$ cat src/rtl/exec_pkg.sv
// Shared types and flag layout for the execute stage.
package exec_pkg;

  localparam int unsigned FLAG_W = 4;
  localparam int unsigned N_IDX  = 3;
  localparam int unsigned Z_IDX  = 2;
  localparam int unsigned C_IDX  = 1;
  localparam int unsigned V_IDX  = 0;

  typedef enum logic [1:0] {
    FN_ADD = 2'b00,
    FN_SUB = 2'b01,
    FN_AND = 2'b10,
    FN_ASR = 2'b11
  } funct_t;

  typedef enum logic [1:0] {
    CD_AL = 2'b00,
    CD_EQ = 2'b01,
    CD_NE = 2'b10,
    CD_LT = 2'b11
  } cond_t;

endpackage

$ cat src/rtl/cond_unit.sv
// Combinational condition check of an operation against the architectural flags.
module cond_unit
  import exec_pkg::*;
(
  input  cond_t             cond,
  input  logic [FLAG_W-1:0] flags,
  output logic              pass
);

  always_comb begin
    pass = 1'b0;
    case (cond)
      CD_AL:   pass = 1'b1;
      CD_EQ:   pass = flags[Z_IDX];
      CD_NE:   pass = !flags[Z_IDX];
      CD_LT:   pass = flags[N_IDX] ^ flags[V_IDX];
      default: pass = 1'b0;
    endcase
  end

endmodule

$ cat src/rtl/exec_stage.sv
// Two-register execute stage: stage A feeds an external ALU, stage B holds the
// result; flags are committed at the A-to-B transfer so the next op sees them.
module exec_stage
  import exec_pkg::*;
#(
  parameter int unsigned WIDTH = 32,
  parameter int unsigned RD_W  = 4
) (
  input  logic              clk,
  input  logic              rst_n,
  input  logic              in_valid,
  output logic              in_ready,
  input  logic [WIDTH-1:0]  in_a,
  input  logic [WIDTH-1:0]  in_b,
  input  logic [1:0]        in_funct,
  input  logic [1:0]        in_cond,
  input  logic              in_setf,
  input  logic [RD_W-1:0]   in_rd,
  output logic [WIDTH-1:0]  alu_a,
  output logic [WIDTH-1:0]  alu_b,
  output logic [1:0]        alu_funct,
  input  logic [WIDTH-1:0]  alu_out,
  output logic              out_valid,
  input  logic              out_ready,
  output logic [WIDTH-1:0]  out_result,
  output logic [RD_W-1:0]   out_rd,
  output logic              out_we,
  output logic [FLAG_W-1:0] flags
);

  logic              a_valid;
  logic [WIDTH-1:0]  a_a;
  logic [WIDTH-1:0]  a_b;
  funct_t            a_funct;
  cond_t             a_cond;
  logic              a_setf;
  logic [RD_W-1:0]   a_rd;

  logic              b_advance;
  logic              accept;
  logic              a_to_b;
  logic              pass;
  logic              is_sub;
  logic [WIDTH-1:0]  b_op;
  logic [WIDTH:0]    ext_sum;
  logic [FLAG_W-1:0] flags_new;
  logic              unused_sum_bits;

  assign b_advance = !out_valid || out_ready;
  assign in_ready  = !a_valid || b_advance;
  assign accept    = in_valid && in_ready;
  assign a_to_b    = a_valid && b_advance;

  assign alu_a     = a_a;
  assign alu_b     = a_b;
  assign alu_funct = a_funct;

  cond_unit u_cond (
    .cond  (a_cond),
    .flags (flags),
    .pass  (pass)
  );

  // Subtract as a + ~b + 1 so the carry-out is directly the no-borrow bit.
  assign is_sub  = (a_funct == FN_SUB);
  assign b_op    = is_sub ? ~a_b : a_b;
  assign ext_sum = {1'b0, a_a} + {1'b0, b_op} + (WIDTH+1)'(is_sub);
  assign unused_sum_bits = ^ext_sum[WIDTH-2:0];

  always_comb begin
    flags_new        = flags;
    flags_new[N_IDX] = alu_out[WIDTH-1];
    flags_new[Z_IDX] = (alu_out == '0);
    if (a_funct == FN_ADD || a_funct == FN_SUB) begin
      flags_new[C_IDX] = ext_sum[WIDTH];
      flags_new[V_IDX] = (a_a[WIDTH-1] == b_op[WIDTH-1]) &&
                         (ext_sum[WIDTH-1] != a_a[WIDTH-1]);
    end
  end

  // Stage A: operand register.
  always_ff @(posedge clk or negedge rst_n) begin
    if (!rst_n) begin
      a_valid <= 1'b0;
      a_a     <= '0;
      a_b     <= '0;
      a_funct <= FN_ADD;
      a_cond  <= CD_AL;
      a_setf  <= 1'b0;
      a_rd    <= '0;
    end else if (accept) begin
      a_valid <= 1'b1;
      a_a     <= in_a;
      a_b     <= in_b;
      a_funct <= funct_t'(in_funct);
      a_cond  <= cond_t'(in_cond);
      a_setf  <= in_setf;
      a_rd    <= in_rd;
    end else if (a_to_b) begin
      a_valid <= 1'b0;
    end
  end

  // Stage B: result register, held while stalled.
  always_ff @(posedge clk or negedge rst_n) begin
    if (!rst_n) begin
      out_valid  <= 1'b0;
      out_result <= '0;
      out_rd     <= '0;
      out_we     <= 1'b0;
    end else if (a_to_b) begin
      out_valid  <= 1'b1;
      out_result <= alu_out;
      out_rd     <= a_rd;
      out_we     <= pass;
    end else if (out_ready) begin
      out_valid  <= 1'b0;
    end
  end

  always_ff @(posedge clk or negedge rst_n) begin
    if (!rst_n) begin
      flags <= '0;
    end else if (a_to_b && a_setf && pass) begin
      flags <= flags_new;
    end
  end

endmodule
$ cat config.mk
export PLATFORM = ihp-sg13g2
export DESIGN_NAME = exec_stage
export DESIGN_NICKNAME = d
export VERILOG_FILES = /design/src/rtl/exec_pkg.sv /design/src/rtl/cond_unit.sv /design/src/rtl/exec_stage.sv
export SDC_FILE = /design/constraint.sdc
export NUM_CORES = 1
export LEC_CHECK = 0
export BUFFER_PORTS_ARGS = -buffer_cell sg13g2_buf_4
export CAP_MARGIN = 20
export CORE_ASPECT_RATIO = 0.6
export CORE_MARGIN = 20
export CORE_UTILIZATION = 52
export CTS_CLUSTER_SIZE = 8
export DETAILED_ROUTE_END_ITERATION = 8
export PLACE_DENSITY = 0.87
export SLEW_MARGIN = 10
export SYNTH_ARGS = -nofsm -noshare
export SYNTH_HDL_FRONTEND = slang
export SYNTH_HIERARCHICAL = 1
export SYNTH_SLANG_ARGS = --single-unit
$ cat constraint.sdc
create_clock -name clk -period 2.08 [get_ports clk]
set_input_delay 0.312 -clock clk [delete_from_list [all_inputs] [get_ports clk]]
set_output_delay 0.312 -clock clk [all_outputs]
set_load 0.02 [all_outputs]
==> flow_summary.yaml, run 1 <==
cts:
  htree_levels: 5
  clock_sinks: 116
  cts_tree: "built"
  clk_pin_slew_ns: 0.03
  cts_root_buf: "buf_8"
  cts_buffers: 49
  post-cts-setup-buffer-count: 0
  cts_resized: 0
  holdBufCountCts: 0
  cts_max_path_buffers: 3
  clkLatencyLatePin_ns: 0.36
power:
  max-vdd-ir-drop_mv: 17.5
  internal_power_uw: 6580
  sw_frac_of_total: 0.227
  power.share.clock: 0.377
  p_sw_uw: 1930
  power_leakage_uw: 0.429
  pwr_density_cell_nw_per_um2: 557
  combPwrFrac: 0.189
  pwr-share-seq: 0.434
synth:
  syn_area_per_cell_um2: 21.6
  syn_area_um2: 10500
  synthTopCellsByArea: "dfrbpq_1, mux2_1, xnor2_1, o21ai_1, nand2_1"
  synth_ff_type: "dfrbpq_1"
  synth_top_area_share: 0.540
  yosysTopAreaCell: "dfrbpq_1"
  syn-num-nets: 595
  postSynthCellCount: 486
  synth-seq-cells: 116
  ys_types: 35
  yosysWarnings: 4
  seq_area_frac_synth: 0.540
grt:
  track_usage: 0.108
  grt_first_pass_wirelength_um: 41000
  grt_pass1_vias: 5394
  antenna_found_initial: 0
  grt_max_degree: 17
  overflow: 0
floorplan:
  die_h_um: 150
  core_area_um2: 19400
  initial_core_util: 0.542
  rows: 28
  io_pins: 218
  die_width_um: 224
  die_area_um2: 33600
  nWellTaps: 0
layout:
  finish.utilization: 0.788
  areaGrowthSynthToFinish_pct: 45.3
  fin_nets: 888
  fill_cells: 689
  drive_above_1_share: 0.354
  diodes: 0
critical_path:
  cp_max_fo: 7
  critical_path_arrival_ns: 2.16
  reg2reg_depth: 11
  startpoint_type: "flip-flop"
  startpoint: "alu_funct[1]"
  cp-end-kind: "flip-flop"
  crit_type: "flip-flop to flip-flop"
  reg2reg_from: "alu_funct[1]"
  cp.required_ns: 2.31
routing:
  viasPerCell: 6.31
  wl_per_cell_um: 34.4
  dr_total_vias: 4975
  drtAntennaViolNets: 0
  remaining_drc_errors: 0
  routed_wl_um: 27200
  drt-pass1-iter-count: 5
  drtIter0Drc: 281
sta:
  slew_headroom: 0.836
  worst_slack_ns: 0.153
  fmax_mhz: 519
  fin_tns_setup_ns: 0
  rsz0062_at_grt: "false"
  fin_crit_sh: 0.926
  tightest_slew_ns: 0.410
  report.final.slew_viol_count: 0
  period_needed_ns: 1.93
  final_hold_viol_count: 0
  drv_fanout: 1
  setup_viol: 0
  skew_ns: 0.00571
hold_path:
  min_path_cells: 2
  hp-start: "in_valid"
  hp-class: "input port to flip-flop"
place:
  dp_hpwl_um: 22000
  pre_cts_ws_ns: 0.191
  gp_congestion: 0.601
  place.port_buffers: 217
job:
  maxCapViolations: 0
status:
  violations: "fanout limit"
  status: "finished with violations"
-- through the flow --
stage	total power, µW	hold slack (ns)	cell area, µm²	cells
after detailed placement	5300	0.312	13700	728
after global routing	8780	0.115	15300	789
final	8510	0.141	15300	789
after floorplan	4530	0.284	10500	486
after global placement	5230	0.298	13700	728
after CTS	8530	0.117	15300	789
-- Yosys cell counts (3+ instances only) --
master,instances
a21o_1,5
a21oi_1,16
a221oi_1,6
a22oi_1,12
and3_1,3
buf_1,16
buf_2,3
buf_8,3
dfrbpq_1,116
inv_1,16
mux2_1,120
nand2_1,21
nand2b_1,6
nand3_1,6
nand4_1,12
nor2_1,14
nor2b_1,7
nor3_1,7
nor4_1,10
o21ai_1,24
xnor2_1,39
xor2_1,6
-- critical path, stage by stage, from the launching register on --
cell,delay (ns)
dfrbpq_1,0.21
nand2b_2,0.20
buf_1,0.13
buf_1,0.16
xnor2_1,0.17
a22oi_1,0.14
a21oi_1,0.12
o21ai_1,0.12
a21o_1,0.13
nand4_1,0.21
nand4_1,0.11
nand4_1,0.11
-- state kept, by name, summed over array words and instances, names as in the netlist, 2 cells and up --
signal and count:
a_cond 2, flags 4, alu_a 32, out_result 32, alu_funct 2, a_rd 4
alu_b 32, out_rd 4
-- per-layer routing --
metal   vias to the layer above  part of all wire  routed length [µm]  global-route usage
Metal1                     2436                 -                   -                   -
Metal3                      153              0.45               12100               0.173
Metal4                        4             0.033                 901             0.00355
Metal5                        -           0.00029                   8                   0
Metal2                     2382              0.52               14100               0.268
-- power groups by stage --
stage | combinational [µW] | sequential, µW | clock (µW)
after CTS | 1610 | 3690 | 3220
after global placement | 1550 | 3680 | 0
after detailed placement | 1600 | 3700 | 0
final | 1610 | 3690 | 3210
after global routing | 1720 | 3730 | 3330
after floorplan | 733 | 3800 | 0
-- cells in the final DEF, fill, tap and decap left out --
cell      instances
or4_1             1
or2_1             2
a221oi_1          6
nand4_1          12
mux2_1          120
xnor2_1          39
nand2_1          21
nand3_1           6
a21oi_2           1
inv_1            28
buf_16           16
buf_4           217
buf_2             7
xor2_1            6
nand2b_2          1
a22oi_1          12
nand2_2           1
nor3_2            1
o21ai_1          24
nor2b_2           1
buf_1            44
nor4_1           10
dfrbpq_1        116
nand2b_1          6
nor3_1            7
a21o_1            5
nor2b_1           7
and3_1            3
and4_1            1
a21oi_1          16
buf_8            33
nor2_1           14
and2_1            2
nor2_2            1
nand3b_1          2
-- layout make-up --
cell class              count  area (µm²)  area share
clock buffers              49        1500      0.0984
clock inverters            12        65.3     0.00427
inverters                  16        87.1     0.00570
multi-input cells         328        4410       0.289
flip-flops and latches    116        5680       0.372
repair buffers            268        3530       0.231
-- worst paths after layout --
check,endpoint,slack (ns)
worst max-delay path,flags[1],0.15
worst min-delay path,a_valid,0.14
worst max register to register,flags[1],0.15
worst min register to register,out_valid,0.32
max in group asynchronous,alu_a[7],1.29
min in group asynchronous,out_result[17],0.17
-- kinds of logic (layout without fill, tap and decap cells) --
group,count (synthesis),in the layout,synth area share
simple gates,99,99,0.0878
buf+inv,42,345,0.0400
xor+xnor,45,45,0.0621
flops,116,116,0.540
compound gates,64,64,0.0626
mux,120,120,0.207
No activity file was read; power rests on OpenSTA's default activity.
==> run 2: changes to the inputs <==
Settings changed: CORE_UTILIZATION 52 to 47, PLACE_DENSITY 0.87 to 0.83.
Clock period 2.08 ns to 1.7 ns, I/O delays scaled along.
==> run 2 against run 1 <==
  * The flow finishes with violations (fanout limit, setup timing)
  * Largest power group unchanged
  * Critical endpoint unchanged
  * Global-route usage fell by 0.69 points
  * Clock power up 22%
  * Clock skew is 0.0014 ns higher
==> flow_summary.yaml, run 2 (same netlist as run 1, synthesis figures left out) <==
floorplan:
  nWellTaps: 0
  die_area_um2: 36300
  initial_core_util: 0.498
  core_area_um2: 21100
  die_h_um: 156
  die_width_um: 233
  rows: 29
  io_pins: 218
cts:
  htree_levels: 5
  cts_max_path_buffers: 3
  cts_tree: "built"
  cts_root_buf: "buf_8"
  clk_pin_slew_ns: 0.02
  cts_buffers: 49
  clkLatencyLatePin_ns: 0.36
  clock_sinks: 116
power:
  pwr_density_cell_nw_per_um2: 674
  power.share.clock: 0.373
  power_leakage_uw: 0.507
  p_sw_uw: 2400
  internal_power_uw: 8130
  combPwrFrac: 0.199
  pwr-share-seq: 0.429
  max-vdd-ir-drop_mv: 9.24
  sw_frac_of_total: 0.228
routing:
  drtAntennaViolNets: 0
  remaining_drc_errors: 0
  viasPerCell: 6.17
  drtIter0Drc: 267
  drt-pass1-iter-count: 4
  dr_total_vias: 5011
  routed_wl_um: 27800
  wl_per_cell_um: 34.3
layout:
  diodes: 0
  fill_cells: 854
  fin_nets: 911
  layout_commonest_cell: "buf_4"
  regArea_um2: 5690
  areaGrowthSynthToFinish_pct: 48.6
  drive_above_1_share: 0.373
  layout_common_cells: "buf_4, mux2_1, dfrbpq_1, buf_1, xnor2_1"
  multi_input_area_um2: 4450
  final_area_um2: 15600
sta:
  final_hold_viol_count: 0
  tightest_slew_ns: 0.269
  setup_viol: 2
  slew_headroom: 0.893
  skew_ns: 0.00711
  fmax_mhz: 576
  report.final.slew_viol_count: 0
  period_needed_ns: 1.74
  whs_ns: 0.0602
  worst_slack_ns: -0.0369
  drv_fanout: 1
  fin_crit_sh: 1.02
  rsz0062_at_grt: "true"
critical_path:
  cp.required_ns: 1.93
  startpoint_type: "flip-flop"
  critical_path_arrival_ns: 1.96
  cp_max_fo: 8
  cp-end-kind: "flip-flop"
  crit_type: "flip-flop to flip-flop"
job:
  maxCapViolations: 0
grt:
  grt_first_pass_wirelength_um: 41400
  overflow: 0
  antenna_found_initial: 0
  track_usage: 0.101
  grt_pass1_vias: 5409
  grt_max_degree: 17
place:
  pre_cts_ws_ns: -0.168
  gp_congestion: 0.592
  place_area_um2: 13800
  dp_hpwl_um: 22400
  place.port_buffers: 217
hold_path:
  hp-class: "input port to flip-flop"
status:
  status: "finished with violations"
  violations: "fanout limit, setup timing"
==> run 2: per-stage QoR <==
| stage | cells | utilization | setup TNS (ns) | total power, µW |
|---|---|---|---|---|
| 2_1_floorplan | 486 | - | 0 | 5540 |
| 3_3_place_gp | 736 | 0.655 | 0 | 6430 |
| 3_5_place_dp | 736 | 0.655 | -0.305 | 6540 |
| 4_1_cts | 806 | 0.736 | 0 | 10500 |
| 5_1_grt | 812 | 0.741 | -0.223 | 10900 |
| 6_report | 812 | 0.741 | -0.0472 | 10500 |
==> run 2: path summary, 6_finish.rpt <==
check	start	endpoint	slack (ns)	cells past startpoint
min in group asynchronous	rst_n	alu_b[3]	0.12	1
setup reg to reg	alu_funct[0]	flags[1]	-0.04	12
setup / recovery	alu_funct[0]	flags[1]	-0.04	12
max in group asynchronous	rst_n	alu_b[18]	1.08	3
hold / removal	in_valid	a_valid	0.06	2
hold reg to reg	a_rd[3]	a_rd[3]	0.32	1
==> run 2: final cells by class <==
| class | count | area share |
|---|---|---|
| clock buffers | 49 | 0.0963 |
| multi-input cells | 328 | 0.285 |
| inverters | 16 | 0.00557 |
| clock inverters | 12 | 0.00418 |
| flip-flops and latches | 116 | 0.364 |
| repair buffers | 291 | 0.245 |
==> run 2: metal layers <==
layer | share of wire | wire length (µm) | up-vias | track usage
Metal2 | 0.55 | 15200 | 2355 | 0.263
Metal4 | 0.035 | 984 | 2 | 0.00123
Metal3 | 0.42 | 11600 | 173 | 0.153
Metal1 | - | - | 2481 | -
Metal5 | 0.0012 | 32 | - | 0
==> run 2: repair_timing <==
item                                    4_1_cts  5_1_grt
setup buffers                                 9        6
gates resized for setup                       9       11
pin swaps                                     6       17
endpoints found under the setup margin        2        2
hold buffers                                  0        0
==> run 2: power groups by stage <==
stage,sequential [µW],clock (µW),combinational [µW]
finish,4510,3920,2090
global route,4560,4090,2230
CTS,4510,3950,2060
detailed placement,4520,0,2010
global placement,4500,0,1930
floorplan,4650,0,897
==> run 2: critical path, cell delays in order, from the launching register on <==
cell,delay (ns)
dfrbpq_2,0.18
nor2b_2,0.12
buf_1,0.08
buf_2,0.13
xnor2_1,0.12
a22oi_1,0.13
nand2b_1,0.12
a221oi_1,0.17
or4_1,0.14
nand4_1,0.12
buf_2,0.13
nand4_1,0.05
nand4_1,0.10
==> run 3: changes to the inputs <==
Settings changed: CORE_UTILIZATION 47 to 35, PLACE_DENSITY 0.83 to 0.65.
==> run 3 against run 2 <==
  * The flow finishes with violations (fanout limit)
  * Sequential share of layout area hardly changed
  * Worst setup slack better by 0.057 ns
  * Die area up 27%
  * Utilization shrank 20 points
  * Critical path depth unchanged
  * Global-route usage down 2.3 points
  * Critical endpoint unchanged
  * Largest power group unchanged
==> flow_summary.yaml, run 3 (same netlist as run 1, synthesis figures left out) <==
floorplan:
  die_h_um: 174
  core_area_um2: 28700
  initial_core_util: 0.367
  nWellTaps: 0
  die_area_um2: 46000
  io_pins: 218
  die_width_um: 264
  rows: 34
power:
  combPwrFrac: 0.196
  pwr_density_cell_nw_per_um2: 672
  power_leakage_uw: 0.972
  max-vdd-ir-drop_mv: 7.21
  pwr-share-seq: 0.429
  sw_frac_of_total: 0.226
  power.share.clock: 0.375
  internal_power_uw: 8120
  p_sw_uw: 2370
place:
  dp_hpwl_um: 22600
  place.port_buffers: 217
  gp_congestion: 0.560
  pre_cts_ws_ns: -0.154
routing:
  drtIter0Drc: 233
  drt-pass1-iter-count: 4
  wl_metal4_um: 634
  wl_per_cell_um: 34.1
  metal3WireLength_um: 12100
  drtAntennaViolNets: 0
  dr_total_vias: 4856
  remaining_drc_errors: 0
  routed_wl_um: 27700
  metal2_length_um: 14900
  viasPerCell: 5.99
critical_path:
  startpoint: "alu_funct[1]"
  critical_path_arrival_ns: 1.90
  cp-end-kind: "flip-flop"
  startpoint_type: "flip-flop"
  reg2reg_from: "alu_funct[1]"
  cp.required_ns: 1.92
  crit_type: "flip-flop to flip-flop"
  cp_max_fo: 7
grt:
  antenna_found_initial: 0
  grt_max_degree: 17
  grt_pass1_vias: 5351
  overflow: 0
  track_usage: 0.0781
  grt_first_pass_wirelength_um: 40900
sta:
  slew_headroom: 0.860
  skew_ns: 0.00391
  fin_crit_sh: 0.988
  period_needed_ns: 1.68
  tightest_slew_ns: 0.351
  final_hold_viol_count: 0
  fin_tns_setup_ns: 0
  drv_fanout: 1
  report.final.slew_viol_count: 0
  setup_viol: 0
  rsz0062_at_grt: "true"
  fmax_mhz: 595
  worst_slack_ns: 0.0197
status:
  status: "finished with violations"
  violations: "fanout limit"
layout:
  layout_common_cells: "buf_4, mux2_1, dfrbpq_1, buf_1"
  areaGrowthSynthToFinish_pct: 48.5
  finish.utilization: 0.544
  drive_above_1_share: 0.376
  fill_cells: 1496
  diodes: 0
  layout_commonest_cell: "buf_4"
  fin_nets: 910
cts:
  clkLatencyLatePin_ns: 0.36
  cts_tree: "built"
  clock_sinks: 116
  cts_root_buf: "buf_8"
  clk_pin_slew_ns: 0.03
  cts_buffers: 49
  holdBufCountCts: 0
  cts_max_path_buffers: 3
  htree_levels: 5
hold_path:
  hp-start: "in_valid"
  hp-class: "input port to flip-flop"
job:
  maxCapViolations: 0
==> run 3: cell count changes in the layout (fill, tap and decap cells not counted), sizes merged <==
cell / delta
buf: -1
==> run 3: power by group through the flow <==
stage	registers, µW	clock network [µW]	logic [µW]
2_1_floorplan	4650	0	897
3_3_place_gp	4510	0	1960
3_5_place_dp	4530	0	2010
4_1_cts	4510	3970	2040
5_1_grt	4560	4130	2200
6_report	4500	3930	2060
==> run 3: area by class of cell <==
cell class / count / area [µm²] / share of cell area
clock inverter: 12 / 65.3 / 0.00418
timing repair buffer: 290 / 3820 / 0.245
multi-input combinational: 328 / 4440 / 0.284
clock buffer: 49 / 1500 / 0.0963
inverter: 16 / 87.1 / 0.00558
sequential: 116 / 5690 / 0.365
==> run 3: worst paths after layout <==
path | cells past startpoint | to | slack [ns]
worst max-delay path | 12 | flags[1] | 0.02
worst min-delay path | 2 | a_valid | 0.09
worst max register to register | 12 | flags[1] | 0.02
worst min register to register | 1 | out_rd[2] | 0.31
max in group asynchronous | 3 | alu_b[19] | 1.05
min in group asynchronous | 1 | out_result[14] | 0.12
==> run 3: layer usage <==
metal   share of wire  GRT usage  vias up
Metal2           0.54      0.191     2262
Metal5              0          0        -
Metal4          0.023    0.00132        0
Metal3           0.44      0.127      124
Metal1              -          -     2470
==> run 3: stage by stage <==
| stage | std cells | instance area, µm² | power (µW) | hold WS (ns) |
|---|---|---|---|---|
| after CTS | 807 | 15500 | 10500 | 0.0661 |
| after global placement | 738 | 13900 | 6470 | 0.299 |
| after floorplan | 486 | 10500 | 5540 | 0.284 |
| final | 811 | 15600 | 10500 | 0.0851 |
| after detailed placement | 738 | 13900 | 6530 | 0.305 |
| after global routing | 811 | 15600 | 10900 | 0.0569 |
==> run 3: repair_timing <==
item                                    CTS  global route
setup buffers                             8             6
pin swaps                                 9            16
resized for setup                         8            14
endpoints found under the setup margin    2             2
==> run 3: worst max-delay path, stage by stage (launching register included) <==
cell and delay [ns]:
dfrbpq_2 0.20, nand2b_2 0.13, buf_4 0.11, buf_2 0.10
nand2_2 0.05, a221oi_1 0.12, o21ai_1 0.13, nand4_1 0.20
nor2_2 0.10, nand4_1 0.12, buf_2 0.12, nand4_1 0.05
nand4_1 0.12
